===== config.mk =====
export PLATFORM = ihp-sg13g2
export DESIGN_NAME = hazard_ctrl_flat
export DESIGN_NICKNAME = d
export VERILOG_FILES = /design/src/rtl/hazard_pkg.sv /design/src/rtl/hazard_ctrl_if.sv /design/src/rtl/forward_unit.sv /design/src/rtl/hazard_ctrl.sv /design/src/flat_wrapper.sv
export SDC_FILE = /design/constraint.sdc
export NUM_CORES = 1
export LEC_CHECK = 0
export BUFFER_PORTS_ARGS = -buffer_cell sg13g2_buf_2
export CORE_MARGIN = 22
export CORE_UTILIZATION = 40
export CTS_CLUSTER_SIZE = 5
export DETAILED_ROUTE_END_ITERATION = 8
export GPL_TIMING_DRIVEN = 0
export PLACE_DENSITY = 0.62
export SYNTH_ARGS = -nofsm -noshare
export SYNTH_HDL_FRONTEND = slang
export SYNTH_SLANG_ARGS = --single-unit

===== constraint.sdc =====
create_clock -name clk -period 1.43 [get_ports clk]
set_input_delay 0.2145 -clock clk [delete_from_list [all_inputs] [get_ports clk]]
set_output_delay 0.2145 -clock clk [all_outputs]
set_load 0.01 [all_outputs]

===== src/rtl/hazard_pkg.sv =====
// rtl/hazard_pkg.sv - shared types and constants for the pipeline hazard controller
package hazard_pkg;

  typedef enum logic [1:0] {
    FWD_REG = 2'b00,
    FWD_WB  = 2'b01,
    FWD_MEM = 2'b10
  } fwd_sel_t;

  typedef enum logic {
    RUN      = 1'b0,
    MEM_WAIT = 1'b1
  } ctrl_state_t;

  localparam logic [4:0] REG_ZERO = 5'd0;

  // Writer-only view used by the MEM and WB scoreboard slots
  typedef struct packed {
    logic       valid;
    logic [4:0] dst;
    logic       rw;
  } wslot_t;

  typedef struct packed {
    logic       valid;
    logic [4:0] dst;
    logic       rw;
    logic       mr;
    logic [4:0] rs;
    logic [4:0] rt;
  } ex_slot_t;

endpackage


===== src/rtl/hazard_ctrl_if.sv =====
// rtl/hazard_ctrl_if.sv - ID/MEM status in, forwarding and pipeline control out
interface hazard_ctrl_if;
  logic        id_valid;
  logic [4:0]  id_rs;
  logic [4:0]  id_rt;
  logic [4:0]  id_dst;
  logic        id_reg_write;
  logic        id_mem_read;
  logic        branch_taken;
  logic        dmem_req;
  logic        dmem_ready;
  logic [1:0]  fwd_a_sel;
  logic [1:0]  fwd_b_sel;
  logic        pc_write;
  logic        if_id_write;
  logic        id_ex_bubble;
  logic        if_id_flush;
  logic        pipe_hold;
  logic [31:0] stall_cycles;

  modport master (
    output id_valid, id_rs, id_rt, id_dst, id_reg_write, id_mem_read,
           branch_taken, dmem_req, dmem_ready,
    input  fwd_a_sel, fwd_b_sel, pc_write, if_id_write, id_ex_bubble,
           if_id_flush, pipe_hold, stall_cycles
  );

  modport slave (
    input  id_valid, id_rs, id_rt, id_dst, id_reg_write, id_mem_read,
           branch_taken, dmem_req, dmem_ready,
    output fwd_a_sel, fwd_b_sel, pc_write, if_id_write, id_ex_bubble,
           if_id_flush, pipe_hold, stall_cycles
  );
endinterface


===== src/rtl/forward_unit.sv =====
// rtl/forward_unit.sv - EX operand forwarding select for one source register
module forward_unit
  import hazard_pkg::*;
(
  input  logic [4:0] src,
  input  wslot_t     mem,
  input  wslot_t     wb,
  output fwd_sel_t   sel
);

  // MEM holds the younger result, so it wins over WB
  always_comb begin
    sel = FWD_REG;
    if (mem.valid && mem.rw && (mem.dst != REG_ZERO) && (mem.dst == src)) begin
      sel = FWD_MEM;
    end else if (wb.valid && wb.rw && (wb.dst != REG_ZERO) && (wb.dst == src)) begin
      sel = FWD_WB;
    end
  end

endmodule


===== src/rtl/hazard_ctrl.sv =====
// rtl/hazard_ctrl.sv - forwarding, load-use stall, branch flush and memory-wait freeze
module hazard_ctrl
  import hazard_pkg::*;
(
  input  logic         clk,
  input  logic         rst,
  hazard_ctrl_if.slave bus
);

  ctrl_state_t state;
  ctrl_state_t state_next;
  ex_slot_t    ex_q;
  wslot_t      mem_q;
  wslot_t      wb_q;
  logic [31:0] stall_q;
  fwd_sel_t    fwd_a;
  fwd_sel_t    fwd_b;
  logic        load_use;
  logic        hold;
  logic        pcw;
  logic        ifw;
  logic        bub;
  logic        flush;

  forward_unit u_fwd_a (.src(ex_q.rs), .mem(mem_q), .wb(wb_q), .sel(fwd_a));
  forward_unit u_fwd_b (.src(ex_q.rt), .mem(mem_q), .wb(wb_q), .sel(fwd_b));

  assign load_use = bus.id_valid && ex_q.valid && ex_q.mr && (ex_q.dst != REG_ZERO) &&
                    ((ex_q.dst == bus.id_rs) || (ex_q.dst == bus.id_rt));

  always_comb begin
    state_next = state;
    hold       = 1'b0;
    pcw        = 1'b1;
    ifw        = 1'b1;
    bub        = 1'b0;
    flush      = 1'b0;
    case (state)
      RUN: begin
        if (bus.dmem_req && !bus.dmem_ready) begin
          state_next = MEM_WAIT;
          hold       = 1'b1;
        end
      end
      MEM_WAIT: begin
        if (bus.dmem_ready) state_next = RUN;
        else                hold       = 1'b1;
      end
    endcase
    // Priority: reset > memory wait > load-use > branch flush
    if (rst) begin
      state_next = RUN;
      hold       = 1'b0;
      pcw        = 1'b0;
      ifw        = 1'b0;
      bub        = 1'b1;
      flush      = 1'b1;
    end else if (hold) begin
      pcw = 1'b0;
      ifw = 1'b0;
    end else if (load_use) begin
      pcw = 1'b0;
      ifw = 1'b0;
      bub = 1'b1;
    end else begin
      flush = bus.branch_taken;
    end
  end

  always_ff @(posedge clk) begin
    if (rst) begin
      state   <= RUN;
      ex_q    <= '0;
      mem_q   <= '0;
      wb_q    <= '0;
      stall_q <= '0;
    end else begin
      state <= state_next;
      if (!pcw && (stall_q != 32'hFFFF_FFFF)) stall_q <= stall_q + 32'd1;
      if (!hold) begin
        wb_q  <= mem_q;
        mem_q <= '{valid: ex_q.valid, dst: ex_q.dst, rw: ex_q.rw};
        if (bub) ex_q <= '0;
        else     ex_q <= '{valid: bus.id_valid, dst: bus.id_dst, rw: bus.id_reg_write,
                           mr: bus.id_mem_read, rs: bus.id_rs, rt: bus.id_rt};
      end
    end
  end

  assign bus.fwd_a_sel    = rst ? FWD_REG : fwd_a;
  assign bus.fwd_b_sel    = rst ? FWD_REG : fwd_b;
  assign bus.pc_write     = pcw;
  assign bus.if_id_write  = ifw;
  assign bus.id_ex_bubble = bub;
  assign bus.if_id_flush  = flush;
  assign bus.pipe_hold    = hold;
  assign bus.stall_cycles = stall_q;

endmodule


===== src/flat_wrapper.sv =====
// flat-port wrapper written by rule: the top's interface ports become plain ports
module hazard_ctrl_flat import hazard_pkg::*;
  (clk, rst, bus_id_valid, bus_id_rs, bus_id_rt, bus_id_dst, bus_id_reg_write, bus_id_mem_read, bus_branch_taken, bus_dmem_req, bus_dmem_ready, bus_fwd_a_sel, bus_fwd_b_sel, bus_pc_write, bus_if_id_write, bus_id_ex_bubble, bus_if_id_flush, bus_pipe_hold, bus_stall_cycles);
  hazard_ctrl_if bus_i ();
  input  logic clk;
  input  logic rst;
  input wire logic [$bits(bus_i.id_valid)-1:0] bus_id_valid;
  input wire logic [$bits(bus_i.id_rs)-1:0] bus_id_rs;
  input wire logic [$bits(bus_i.id_rt)-1:0] bus_id_rt;
  input wire logic [$bits(bus_i.id_dst)-1:0] bus_id_dst;
  input wire logic [$bits(bus_i.id_reg_write)-1:0] bus_id_reg_write;
  input wire logic [$bits(bus_i.id_mem_read)-1:0] bus_id_mem_read;
  input wire logic [$bits(bus_i.branch_taken)-1:0] bus_branch_taken;
  input wire logic [$bits(bus_i.dmem_req)-1:0] bus_dmem_req;
  input wire logic [$bits(bus_i.dmem_ready)-1:0] bus_dmem_ready;
  output wire logic [$bits(bus_i.fwd_a_sel)-1:0] bus_fwd_a_sel;
  output wire logic [$bits(bus_i.fwd_b_sel)-1:0] bus_fwd_b_sel;
  output wire logic [$bits(bus_i.pc_write)-1:0] bus_pc_write;
  output wire logic [$bits(bus_i.if_id_write)-1:0] bus_if_id_write;
  output wire logic [$bits(bus_i.id_ex_bubble)-1:0] bus_id_ex_bubble;
  output wire logic [$bits(bus_i.if_id_flush)-1:0] bus_if_id_flush;
  output wire logic [$bits(bus_i.pipe_hold)-1:0] bus_pipe_hold;
  output wire logic [$bits(bus_i.stall_cycles)-1:0] bus_stall_cycles;
  assign bus_i.id_valid = bus_id_valid;
  assign bus_i.id_rs = bus_id_rs;
  assign bus_i.id_rt = bus_id_rt;
  assign bus_i.id_dst = bus_id_dst;
  assign bus_i.id_reg_write = bus_id_reg_write;
  assign bus_i.id_mem_read = bus_id_mem_read;
  assign bus_i.branch_taken = bus_branch_taken;
  assign bus_i.dmem_req = bus_dmem_req;
  assign bus_i.dmem_ready = bus_dmem_ready;
  assign bus_fwd_a_sel = bus_i.fwd_a_sel;
  assign bus_fwd_b_sel = bus_i.fwd_b_sel;
  assign bus_pc_write = bus_i.pc_write;
  assign bus_if_id_write = bus_i.if_id_write;
  assign bus_id_ex_bubble = bus_i.id_ex_bubble;
  assign bus_if_id_flush = bus_i.if_id_flush;
  assign bus_pipe_hold = bus_i.pipe_hold;
  assign bus_stall_cycles = bus_i.stall_cycles;
  hazard_ctrl u_core (.clk(clk), .rst(rst), .bus(bus_i));
endmodule

==> reports/results.tsv <==
metric	value	unit
viasPerCell	5.50	
ant_nets	0	
drc	0	
ys_warn_count	1	
die_y	174	um
syn_inst	441	
fin_nets	662	
dpl.cell_count	584	
holdCritPathClass	input pin to register	
synth-seq-cells	65	
tap_cells	0	
critical_path.endpoint_type	output pin	
syn-cell-area	6750	sq um
tightest_slew	0.286	ns
vias	3589	
clkSinkCount	65	
critPathMaxFanout	5	
grtUsageTotal	7.00	%
clock_skew	0.00533	ns
rows	34	
core_area	16700	sq um
timing_hold_violations_final	0	
clk_latency	0.33	ns
layout_common_cells	buf_2, tiehi, inv_1, dfrbpq_1, nand2_1	
relSlewSlack	88.6	%
hold_buffers	0	
pre_cts_slack	-0.581	ns
critPathRequiredTime	1.22	ns
initial_core_util	40.5	%
cts_made_buffers	17	
gr-total-overflow	0	
ys.flop_type	dfrbpq_1	
cts_root_buf	buf_4	
wire_per_inst	24.2	um
syn_avg_cell_area	15.3	sq um
rsz0062_at_grt	yes	
final_common_cell	buf_2	
antenna_found_initial	0	
design.die.area	30200	sq um
peakVddDrop	0.00567	V
violations	max-fanout violations, negative setup slack	
insertedDiodeCount	0	
clkTransAtPathRegs	0.03	ns
maxCapViolations	0	
synth_cell_types	32	
combPwrFrac	8.4	%
fin_crit_sh	117	%
grt_pass1_wl	24.0	mm
power.switching	790	uW
finalWorstSetupSlack	-0.240	ns
cts_tree	done	
run_status	finished with violations	
cp.arrival	1.46	ns
htreeDepth	4	
synth_xor_xnor_area_share	6.45	%
pin_count	64	
synth_comb_area_leader	simple AND/OR/NAND/NOR gates	
critical_path_class	register to output pin	
clock_path_buffers	2	
p_seq_share	58.7	%
yosysSeqAreaShare	47.2	%
wl	15.8	mm
syn_to_final_growth	35.4	%
dr.pass1.iters	4	
setup_viol	46	
fin_util	54.9	%
fmax	599	MHz
leakage	515	nW
switching_share	18.1	%
dpl.hpwl	11.7	mm
intPower	3.58	mW
critPathLaunchType	register	
synth_compound_area_share	11.7	%
grt_pass1_vias	3591	
clkPwrFrac	32.9	%
grt_max_degree	17	
period_needed	1.67	ns
muxShareOfSynthArea	2.69	%
drt_iter0_markers	172	
slew_violations	0	
die_w	174	um
port_buffers	62	
gp_congestion	0.531	
drive_gt1_share	21.6	%
drv_fanout	1	
synth-simple-area-share	25.0	%
cellPowerDensity	478	nW/um^2
layout.cells.non_filler	652	
-- state kept, by name, summed over array words and instances, names as in the netlist --
register,count
u_core.ex_q,18
u_core.mem_q,7
u_core.wb_q,7
u_core.bus.stall_cycles,32
u_core.state,1
-- critical path: stages, from the launching register on --
cell and delay, ns:
dfrbpq_2 0.21, xor2_1 0.11, nor3_2 0.10, a22oi_1 0.13, o21ai_1 0.15, buf_4 0.13, buf_8 0.07, buf_16 0.06
inv_4 0.02, buf_1 0.06, buf_2 0.08
-- through the flow --
step	instance area [sq um]	hold WS (ns)	setup TNS [ns]	power [mW]
6_report	9140	0.0543	-3.92	4.37
5_1_grt	9140	0.0302	-8.46	4.51
4_1_cts	8830	0.0290	-8.89	4.36
3_5_place_dp	7900	0.281	-11.89	2.85
3_3_place_gp	7780	0.275	-3.21	2.82
2_1_floorplan	7220	0.263	0	2.74
-- kinds of logic after synthesis --
logic type             count (synthesis)
flip-flops                            65
multiplexers                          10
buffers and inverters                 70
AO/OA/AOI/OAI                         78
other                                  1
XOR/XNOR                              30
AND/OR/NAND/NOR                      187
-- power groups by stage --
stage	registers, mW	clock network, mW	logic (mW)
2_1_floorplan	2.58	0	0.161
3_3_place_gp	2.59	0	0.236
3_5_place_dp	2.59	0	0.256
4_1_cts	2.57	1.47	0.320
5_1_grt	2.57	1.54	0.401
6_report	2.57	1.44	0.368
-- synthesized netlist by cell type (all sizes together) (12+ instances only) --
cell    instances  area, sq um
dfrbpq         65         3180
a21o           21          267
inv            43          236
buf            27          229
nor3           12          123
nor2           26          189
nand2          51          370
xor2           20          290
nor4           13          174
o21ai          20          181
nand3          41          372
a21oi          35          318
-- final timing paths --
path	cells past startpoint	startpoint	slack [ns]	to
worst max-delay path	10	u_core.ex_q[15]	-0.24	bus_pc_write
worst min-delay path	3	bus_id_dst[1]	0.05	u_core.ex_q[13]
worst max register to register	12	u_core.ex_q[15]	-0.17	u_core.bus.stall_cycles[12]
worst min register to register	2	u_core.ex_q[10]	0.29	u_core.ex_q[10]
-- metal layers --
layer   global-route usage, %  part of all wire (%)  routed length (um)
Metal2                   17.5                    55                8610
Metal4                 0.0149                   2.1                 327
Metal5                      0                     0                   0
Metal3                   11.2                    43                6830
-- layout make-up --
type / count / area [sq um]
buffer: 26 / 348
clock buffer: 17 / 392
clock inverter: 15 / 81.6
fill: 962 / 7510
inverter: 43 / 241
multi-input combinational: 305 / 3180
sequential: 65 / 3200
tie: 65 / 472
timing repair buffer: 116 / 1230
-- what timing repair did --
item / CTS / global route
endpoints found under the hold margin: 0 / 0
pin swaps: 14 / 40
resized for setup: 43 / 36
setup endpoints to repair: 57 / 57
setup buffers: 21 / 18
Power figures use the tool's default switching activity.
